==> src/rtl/hazard_scoreboard.sv <==
// rtl/hazard_scoreboard.sv - load-use / taken-branch hazard control for the 5-stage RV32I pipeline
module hazard_scoreboard #(
  parameter int LOAD_LAT    = 1,
  parameter int FLUSH_DEPTH = 1,
  parameter int CNT_W       = 16
) (
  input  logic             clk,
  input  logic             rst_n,
  input  logic             ex_valid,
  input  logic             ex_mem_read_en,
  input  logic [4:0]       ex_rd_addr,
  input  logic [6:0]       id_opcode,
  input  logic [4:0]       id_rs1_addr,
  input  logic [4:0]       id_rs2_addr,
  input  logic             branch_taken,
  output logic             if_pc_write_en,
  output logic             id_ex_reg_en,
  output logic             id_bubble_sel,
  output logic             ex_bubble_sel,
  output logic             if_flush,
  output logic [CNT_W-1:0] stall_count,
  output logic [CNT_W-1:0] flush_count
);

  localparam int PipeN = (LOAD_LAT > 1) ? LOAD_LAT - 1 : 1;
  localparam int FcntW = (FLUSH_DEPTH > 1) ? $clog2(FLUSH_DEPTH) : 1;

  localparam logic [6:0] OpLui    = 7'b0110111;
  localparam logic [6:0] OpAuipc  = 7'b0010111;
  localparam logic [6:0] OpJal    = 7'b1101111;
  localparam logic [6:0] OpRType  = 7'b0110011;
  localparam logic [6:0] OpStore  = 7'b0100011;
  localparam logic [6:0] OpBranch = 7'b1100011;

  logic             rs1Used;
  logic             rs2Used;
  logic             exLoadQual;
  logic             hazard;
  logic             stallCycle;
  logic [PipeN-1:0] pipeValid;
  logic [4:0]       pipeRd [PipeN];
  logic [FcntW-1:0] fcnt;

  always_comb begin
    rs1Used    = !(id_opcode inside {OpLui, OpAuipc, OpJal}) && (id_rs1_addr != 5'd0);
    rs2Used    = (id_opcode inside {OpRType, OpStore, OpBranch}) && (id_rs2_addr != 5'd0);
    exLoadQual = ex_valid && ex_mem_read_en && (ex_rd_addr != 5'd0) && !branch_taken;
    hazard     = exLoadQual && ((rs1Used && (id_rs1_addr == ex_rd_addr)) ||
                                (rs2Used && (id_rs2_addr == ex_rd_addr)));
    for (int i = 0; i < PipeN; i++) begin
      if (pipeValid[i] && ((rs1Used && (id_rs1_addr == pipeRd[i])) ||
                           (rs2Used && (id_rs2_addr == pipeRd[i]))))
        hazard = 1'b1;
    end
  end

  // Loads age every cycle regardless of stalls; only IF/ID is frozen by a stall.
  if (LOAD_LAT > 1) begin : gPipe
    always_ff @(posedge clk) begin
      if (!rst_n) begin
        pipeValid <= '0;
      end else begin
        pipeValid[0] <= exLoadQual;
        for (int i = 1; i < PipeN; i++) pipeValid[i] <= pipeValid[i-1];
      end
      pipeRd[0] <= ex_rd_addr;
      for (int i = 1; i < PipeN; i++) pipeRd[i] <= pipeRd[i-1];
    end
  end else begin : gNoPipe
    assign pipeValid = '0;
    assign pipeRd[0] = 5'd0;
  end

  // A branch inside an open window reloads the count rather than extending it additively.
  always_ff @(posedge clk) begin
    if (!rst_n)                fcnt <= '0;
    else if (branch_taken)     fcnt <= FcntW'(FLUSH_DEPTH - 1);
    else if (fcnt != '0)       fcnt <= fcnt - FcntW'(1);
  end

  always_comb begin
    if_pc_write_en = 1'b1;
    id_ex_reg_en   = 1'b1;
    id_bubble_sel  = 1'b0;
    ex_bubble_sel  = 1'b0;
    if_flush       = 1'b0;
    stallCycle     = 1'b0;
    if (branch_taken) begin
      id_bubble_sel = 1'b1;
      ex_bubble_sel = 1'b1;
      if_flush      = 1'b1;
    end else if (fcnt != '0) begin
      id_bubble_sel = 1'b1;
      if_flush      = 1'b1;
    end else if (hazard) begin
      if_pc_write_en = 1'b0;
      id_ex_reg_en   = 1'b0;
      id_bubble_sel  = 1'b1;
      stallCycle     = 1'b1;
    end
  end

  always_ff @(posedge clk) begin
    if (!rst_n) begin
      stall_count <= '0;
      flush_count <= '0;
    end else begin
      if (stallCycle && (stall_count != '1))   stall_count <= stall_count + CNT_W'(1);
      if (branch_taken && (flush_count != '1)) flush_count <= flush_count + CNT_W'(1);
    end
  end

endmodule
==> config.mk <==
export PLATFORM = ihp-sg13g2
export DESIGN_NAME = hazard_scoreboard
export DESIGN_NICKNAME = d
export VERILOG_FILES = /design/src/rtl/hazard_scoreboard.sv
export SDC_FILE = /design/constraint.sdc
export NUM_CORES = 1
export LEC_CHECK = 0
export BUFFER_PORTS_ARGS = -buffer_cell sg13g2_buf_2
export CORE_MARGIN = 20
export CORE_UTILIZATION = 53
export DETAILED_ROUTE_END_ITERATION = 10
export GPL_TIMING_DRIVEN = 0
export PLACE_DENSITY = 0.9
export SLEW_MARGIN = 10
export SYNTH_ARGS = -nofsm -noshare
export SYNTH_HDL_FRONTEND = slang
export SYNTH_SLANG_ARGS = --single-unit
==> constraint.sdc <==
create_clock -name clk -period 1.4 [get_ports clk]
set_input_delay 0.21 -clock clk [delete_from_list [all_inputs] [get_ports clk]]
set_output_delay 0.21 -clock clk [all_outputs]
set_load 0.01 [all_outputs]
# == Word level (Yosys, flattened, before mapping) ==
# Index checks and enable logic that the tools add are counted.
# word_totals
ff_bits,33
elab_cells,48
# op_classes
add_sub_neg,3
eq_ne,10
n_mux,11
bitwise,2
n_reduce_logical,19
# ops
op,n
16-bit by 1-bit adder with 16-bit output (second input constant),2
16-bit inequality test (second input constant),2
7-bit by 6-bit equality test with 1-bit output (second input constant),3
5-bit nonzero test,3
7-bit equality test (second input constant),2
1-bit two-way mux,11
5-bit equality test,2
1-bit logical AND,10
7-bit by 5-bit equality test with 1-bit output (second input constant),1
3-bit nonzero test,2
3-bit OR reduction,1
1-bit zero test,2
1-bit NOT,2
1-bit logical OR,1
1-bit subtractor (second input constant),1

# == Logic depth before layout (Yosys ltp) ==
# Gate-level depths: netlist of run 1.
# logic_depth
depth_word,11
ltp_mapped,8
mapped_depth_nobuf,6

# == Worst setup path before layout of run 1 ==
# No wires, ideal clock.
# synth_path
kind,flip-flop to flip-flop
startpoint,register stall_count[1]
endpoint,register stall_count[14]
setup_time_ps,122
arrival_ps,1074
required_ps,1278
path_slack_ps,203
path_stages_with_launch,7
n_path_buf,0
cell_sequence,dfrbpq_1 -> and4_1 -> nand2_2 -> or4_1 -> or4_1 -> o21ai_1 -> a21oi_1
# synth_via
elab_chain_cells,2
word_cells_on_any_way,3
# synth_rtl
element,line,source
start: declaration,21,"output logic [CNT_W-1:0] stall_count,"
start signal: assignment,108,if (stallCycle && (stall_count != '1)) stall_count <= stall_count + CNT_W'(1);
"parallel branches: the longest is 2 deep, another holds 16-bit by 1-bit adder with 16-bit output",n/a,
# Several ways; the timed one is not identified.
# A chain may end at the register's enable or synchronous reset.

# == Final worst setup path of run 1 ==
# layout_path
startpoint,input id_opcode[4]
endpoint,output id_bubble_sel
# layout_via
elab_chain_cells,10
word_cells_on_any_way,18
# layout_rtl
element,line,source
start: declaration,12,"input logic [6:0] id_opcode,"
7-bit by 6-bit equality test with 1-bit output (tied with other cells),45,"rs1Used = !(id_opcode inside {OpLui, OpAuipc, OpJal}) && (id_rs1_addr != 5'd0);"
3-bit nonzero test,45,
1-bit zero test,45,
1-bit logical AND,45,
1-bit logical AND,48,hazard = exLoadQual && ((rs1Used && (id_rs1_addr == ex_rd_addr)) ||
1-bit logical OR *,48,
1-bit logical AND *,48,
1-bit two-way mux *,95,end else if (hazard) begin
1-bit two-way mux *,92,end else if (fcnt != '0) begin
1-bit two-way mux *,88,if (branch_taken) begin
end: declaration,18,"output logic id_bubble_sel,"
# Mark *: on every way between the ends. The rest lies on a longest branch, timed or not.

==> flow_summary_export.csv, run 1 <==
group,metric,value,unit
clock_network,cts_made_buffers,9,
sta,drv_fanout,0,
route,wl_metal4,413,um
die,n_tap_cell,0,
power,combPwrFrac,6.9,%
synth,syn_area_per_cell,15.86,um2
route,via_count,2101,
place,port-buffer-count,63,
place,dp_slack,-0.3306,ns
sta,min_period,1.366,ns
die,rows,21,
worst_setup_path,end_kind,"output port",
cells_and_area,fin_nets,382,
die,die-area,0.01534,mm2
power,finalPower,0.001916,W
worst_setup_path,critPathKind,"input pin to output port",
worst_setup_path,cp.arrival,1.16,ns
min_path,min_from,"rst_n",
clock_network,tritoncts,"built",
place,place.gp.congestion,0.6112,
route,wl_per_cell,24.55,um
sta,fin_worst_skew,0.006617,ns
synth,syn_area,0.003727,mm2
power,p_switching,0.0003295,W
clock_network,clockRootBuffer,"buf_4",
cells_and_area,final_util,74.06,%
job,drv_cap,0,
power,switching_share,17.20,%
sta,setup-violations-final,0,
power,internal_power,0.001586,W
cells_and_area,area_delta_synth_final,31.74,%
route,wl_metal2,4.649,mm
route,drtIter0Drc,137,
route,route.metal3.wl,3.775,mm
global_route,grt_usage,7.600,%
min_path,whs_endpoint,"stall_count[3]$_SDFFE_PN0P_",
die,core_area,0.006630,mm2
worst_setup_path,required,1.19,ns
cells_and_area,diodes,0,
clock_network,htreeDepth,3,
sta,tightestPinTransition,0.2694,ns
die,die_h,123.9,um
clock_network,postCtsHoldBufs,0,
synth,synth_area_leaders,"dfrbpq_1, nor2_1, xnor2_1",
cells_and_area,stdcell_area,0.004910,mm2
global_route,antenna_found_initial,0,
global_route,grt_pass1_wl,13.06,mm
clock_network,clockBufferDepth,2,
route,via_per_inst,5.836,
sta,fmax,732.3,MHz
route,wl,8.837,mm
place,dpl_cell_area,0.004581,mm2
route,postRouteAntennaNets,0,
clock_network,clkSinkCount,33,
route,drc,0,
synth,yosysTopAreaCell,"dfrbpq_1",
synth,synth_seq_cells,33,
power,p_leak,132.6,nW
power,clkPwrFrac,26.0,%
global_route,grt_start_max_net_pins,9,
worst_setup_path,r2r_start,"stall_count[1]$_SDFFE_PN0P_",
worst_setup_path,r2r-end,"stall_count[13]$_SDFFE_PN0P_",
synth,syn_inst,235,
status,status,"finished clean",
die,fp.dieW,123.9,um
min_path,worstHoldPathType,"input pin to register",
die,io_pins,64,
sta,fin_ws,0.03447,ns
sta,hold_viol_final,0,
synth,ys_warn_count,1,
sta,max_slew_margin,89.25,%
global_route,grt_overflow,0,
route,drtPass1Iterations,4,
worst_setup_path,reg2reg_depth,5,
sta,finalMaxSlewViolations,0,
synth,ys_seq_area_share,43.38,%
worst_setup_path,reg2reg_slack,0.06,ns
cells_and_area,layout-drive-gt1-share,24.72,%
place,dp_hpwl,6.781,mm
sta,finalCritPeriodShare,97.54,%
power,power_frac_seq,67.1,%
place,dp.cells,337,
synth,yosysUniqueCellTypes,33,
synth,synth-main-ff-cell,"dfrbpq_1",
synth,yosysTopAreaCellShare,43.38,%
clock_network,clk_pin_slew,0.04,ns
power,power_density,390.2,mW/mm2
cells_and_area,instances_no_fill,360,
die,initial_core_util,56.21,%
clock_network,worstSkewPairLatency,0.22,ns
power,peakVddDrop,3278,uV
worst_setup_path,start_kind,"input pin",
worst_setup_path,worstPathMaxFanout,3,
min_path,holdPathStages,3,
global_route,grt_pass1_vias,2008,
cells by family after synthesis:
family	after synthesis	share of synthesized area (%)
simple gates	124	33.89
other cells	2	0.3895
buf+inv	19	3.846
xor+xnor	18	7.011
flops	33	43.38
mux	7	3.408
compound gates	32	8.081
how the worst max path moves through the flow:
stage                                      from                           end  slack, ns
global placement                   branch_taken   stall_count[0]$_SDFFE_PN0P_       0.02
CTS                                id_opcode[4]                 id_bubble_sel       0.01
detailed placement                 branch_taken   stall_count[0]$_SDFFE_PN0P_      -0.33
floorplan           stall_count[1]$_SDFFE_PN0P_  stall_count[14]$_SDFFE_PN0P_       0.20
global route                       id_opcode[4]                 id_bubble_sel      -0.02
finish                             id_opcode[4]                 id_bubble_sel       0.03
metal layers:
layer / share of wire [%] / global-route usage [%]
Metal5: 0 / 0
Metal4: 4.7 / 0
Metal3: 43 / 11.56
Metal2: 53 / 19.91
worst max-delay path, cell delays in order:
cell      delay, ns
buf_2          0.06
inv_1          0.03
o21ai_1        0.17
a221oi_1       0.13
a22oi_1        0.12
buf_4          0.13
buf_8          0.08
buf_16         0.06
nand2b_1       0.05
buf_2          0.10
repair_timing:
item	in CTS	in global routing
pin swaps	1	13
setup buffers	3	5
endpoints found under the setup margin	10	7
resized for setup	9	5
placed cells by master, fill, tap and decap left out, types with 8 or more instances in the layout:
master	netlist	layout
buf_1	7	19
a21oi_1	14	13
nor2_1	23	23
xnor2_1	10	10
or3_1	9	9
nand3_1	13	13
dfrbpq_1	33	33
buf_4	3	11
tiehi	1	33
nand4_1	11	11
buf_2	0	62
nand2_1	12	12
and2_1	10	10
xor2_1	8	8
inv_1	9	16
o21ai_1	15	15
synth_stat cells (2+ instances only):
cell,count
a21oi_1,14
and2_1,10
and3_1,5
and4_1,6
buf_1,7
buf_4,3
dfrbpq_1,33
inv_1,9
mux2_1,7
nand2_1,12
nand2_2,2
nand2b_1,3
nand3_1,13
nand3b_1,2
nand4_1,11
nor2_1,23
nor2b_1,3
nor3_1,6
nor3_2,4
nor4_1,5
o21ai_1,15
or2_1,2
or3_1,9
or4_1,6
xnor2_1,10
xor2_1,8
flip-flops by register name (all words and copies together) (netlist names):
signal,cells
flush_count,16
fcnt,1
stall_count,16
cell type report:
type / count / area, um2
multi-input cells: 181 / 1983
fillers: 309 / 1720
flip-flops and latches: 33 / 1617
repair buffers: 77 / 742.1
tie cells: 34 / 246.8
clock buffers: 9 / 130.6
plain buffers: 10 / 103.4
inverters: 9 / 48.99
clock inverters: 7 / 38.10
per-stage QoR:
stage / hold WS (ns) / TNS, ns
after global placement: 0.2914 / 0
final: 0.2865 / 0
after CTS: 0.2771 / 0
after detailed placement: 0.3035 / -3.532
after global routing: 0.2707 / -0.02385
after floorplan: 0.2986 / 0
power by group through the flow:
stage          registers (W)  clock network [W]  logic (W)
2_1_floorplan        0.00130                  0  0.0000572
3_3_place_gp         0.00130                  0   0.000108
3_5_place_dp         0.00130                  0   0.000118
4_1_cts              0.00129           0.000505   0.000126
5_1_grt              0.00128           0.000551   0.000145
6_report             0.00129           0.000498   0.000132
Note: power is estimated with default switching activity, not from simulation.
==> inputs of run 2 (changes only) <==
--- a/config.mk
+++ b/config.mk
@@ -5,6 +5,7 @@
 export SDC_FILE = /design/constraint.sdc
 export NUM_CORES = 1
 export LEC_CHECK = 0
+export ABC_AREA = 1
 export BUFFER_PORTS_ARGS = -buffer_cell sg13g2_buf_2
 export CORE_MARGIN = 20
 export CORE_UTILIZATION = 53
==> flow_summary_export.csv, run 2 <==
group,metric,value,unit
route,via_count,2566,
global_route,grt-busiest-layer,"Metal2",
synth,yosysUniqueCellTypes,26,
place,dp.cells,376,
clock_network,clkSinkCount,33,
sta,hold_viol_final,0,
synth,synth-main-ff-cell,"dfrbpq_1",
worst_setup_path,required,1.50,ns
sta,finalSetupTns,-5.570,ns
worst_setup_path,worstPathMaxFanout,4,
status,violations,"setup timing",
route,postRouteAntennaNets,0,
cells_and_area,layout_common_cells,"buf_2, buf_1, tiehi",
route,wl,11.20,mm
sta,fin_ws,-0.2706,ns
cells_and_area,instances_no_fill,445,
job,drv_cap,0,
place,dpl_cell_area,0.004609,mm2
synth,synth_area_leaders,"dfrbpq_1, nand2_1, nand3_1",
route,drtIter0Drc,166,
synth,ys_seq_area_share,43.23,%
place,port-buffer-count,63,
clock_network,postCtsHoldBufs,0,
global_route,antenna_found_initial,0,
synth,syn_inst,274,
cells_and_area,stdcell_area,0.005561,mm2
synth,synth.most_common_cell,"nand2_1",
route,drtPass1Iterations,4,
worst_setup_path,cp_slowest_cell,"dfrbpq_2",
global_route,grt_overflow,0,
clock_network,clockBufferDepth,2,
sta,min_period,1.671,ns
synth,syn_area_per_cell,13.65,um2
min_path,worstHoldPathType,"input pin to register",
sta,setup-violations-final,32,
worst_setup_path,path_cells,"inv_2 > nor3_2 > nand4_1 > nor3_2 > nand3_1 > nor3_2 > nand3_1 > buf_4 > buf_8 > buf_1 > nand3_1 > nand2_1 > nor2_1",
worst_setup_path,critPathKind,"register to register",
synth,synth_seq_cells,33,
die,core_area,0.006630,mm2
synth,ys_warn_count,1,
global_route,grt_usage,9.328,%
global_route,grt_pass1_wl,15.94,mm
global_route,metal3_usage,12.45,%
worst_setup_path,start_kind,"register",
clock_network,tritoncts,"built",
place,dp_hpwl,6.494,mm
die,fp.dieW,124.0,um
clock_network,htreeDepth,3,
sta,fin_worst_skew,0.005598,ns
die,die_h,124.0,um
sta,fmax,598.6,MHz
cells_and_area,area_delta_synth_final,48.71,%
worst_setup_path,end_kind,"register",
synth,yosysTopAreaCellShare,43.23,%
die,io_pins,64,
cells_and_area,fin_nets,467,
power,power_density,351.2,mW/mm2
cells_and_area,layout_commonest_cell,"buf_2",
clock_network,worstSkewPairLatency,0.22,ns
worst_setup_path,max_stage_delay,0.19,ns
global_route,grt_start_max_net_pins,9,
cells_and_area,diodes,0,
die,rows,21,
global_route,gr-usage-metal4,1.180,%
sta,finalMaxSlewViolations,0,
power,peakVddDrop,8406,uV
worst_setup_path,cp.arrival,1.77,ns
sta,max_slew_margin,87.77,%
die,die-area,0.01537,mm2
sta,rsz0062_at_grt,"true",
sta,fin_hold_ws,0.2384,ns
cells_and_area,layout-drive-gt1-share,37.53,%
power,p_leak,108.9,nW
clock_network,cts_made_buffers,9,
route,wl_per_cell,25.18,um
power,finalPower,0.001953,W
place,place.gp.congestion,0.5692,
synth,syn_area,0.003739,mm2
clock_network,clk_pin_slew,0.04,ns
route,via_per_inst,5.766,
synth,yosysTopAreaCell,"dfrbpq_1",
synth,synth_common_cells,"nand2_1, dfrbpq_1, inv_1, nand3_1, nor2_1",
route,drc,0,
global_route,grt_pass1_vias,2344,
clock_network,clockRootBuffer,"buf_4",
sta,finalCritPeriodShare,119.3,%
global_route,metal2_usage,25.53,%
sta,tightestPinTransition,0.3067,ns
die,n_tap_cell,0,
status,status,"complete, but fails checks",
die,initial_core_util,56.40,%
cells_and_area,largest_registers,"flush_count: 16 flops, stall_count: 16 flops, fcnt: 1 flops",
sta,drv_fanout,0,
-- run 2: changes by cell type after synthesis, sizes merged, moves of 7 or more --
cell   change
inv       +22
nand4      -8
or3        -9
o21ai     -11
and2       -9
mux2       -7
a21oi     +13
nand2     +41
nand3     +16
-- run 2: power breakdown --
group          internal (W)  switching [W]
registers           0.00129     0.00000461
logic             0.0000628      0.0000925
clock network      0.000251       0.000257
total               0.00160       0.000354
-- run 2: logic make-up (layout without fill, tap and decap cells) --
kind of cell              count (synthesis)  count (layout)  synth area share, %
buffers and inverters                    42             181                8.540
other                                     2              34               0.3882
AOI/OAI and AO/OA                        31              31                7.521
and+or+nand+nor                         151             151                34.50
DFF                                      33              33                43.23
xor gates and xnor gates                 15              15                5.822
-- run 2: final cells by class --
cell class	count	area, um2
Multi-Input combinational cell	197	2039
Sequential cell	33	1631
Timing Repair Buffer	123	1134
Fill cell	240	1069
Tie cell	34	246.8
Inverter	31	194.1
Buffer	11	147.0
Clock buffer	9	130.6
Clock inverter	7	38.10
-- run 2: critical path, delay by kind of cell, from the launching register on --
kind / cells / cell delay, ns
AND/OR/NAND/NOR: 9 / 1.01
buffers and inverters: 4 / 0.32
flip-flops: 1 / 0.19
-- run 2: metrics by stage --
stage | worst slack [ns] | utilization, %
global route | -0.3526 | 83.88
global placement | -0.2142 | 68.75
detailed placement | -0.4249 | 69.51
finish | -0.2706 | 83.88
CTS | -0.2412 | 81.42
floorplan | -0.02705 | -
-- run 2: path summary, 6_finish.rpt --
path / start / to / depth (start not counted) / slack, ns
worst min-delay path: rst_n / flush_count[13]$_SDFFE_PN0P_ / 3 / 0.24
worst max-delay path: flush_count[2]$_SDFFE_PN0P_ / flush_count[0]$_SDFFE_PN0P_ / 13 / -0.27
worst max register to register: flush_count[2]$_SDFFE_PN0P_ / flush_count[0]$_SDFFE_PN0P_ / 13 / -0.27
worst min register to register: stall_count[15]$_SDFFE_PN0P_ / stall_count[14]$_SDFFE_PN0P_ / 2 / 0.33
-- run 2: layer usage --
layer   routed length [um]  share of wire [%]
Metal5                   0                  0
Metal3                4459                 40
Metal2                5468                 49
Metal4                1276                 11
-- run 2: timing repair --
action | 4_1_cts | 5_1_grt
setup buffers | 83 | 16
pin swaps | 33 | 33
resized for setup | 44 | 41
endpoints found under the setup margin | 33 | 34
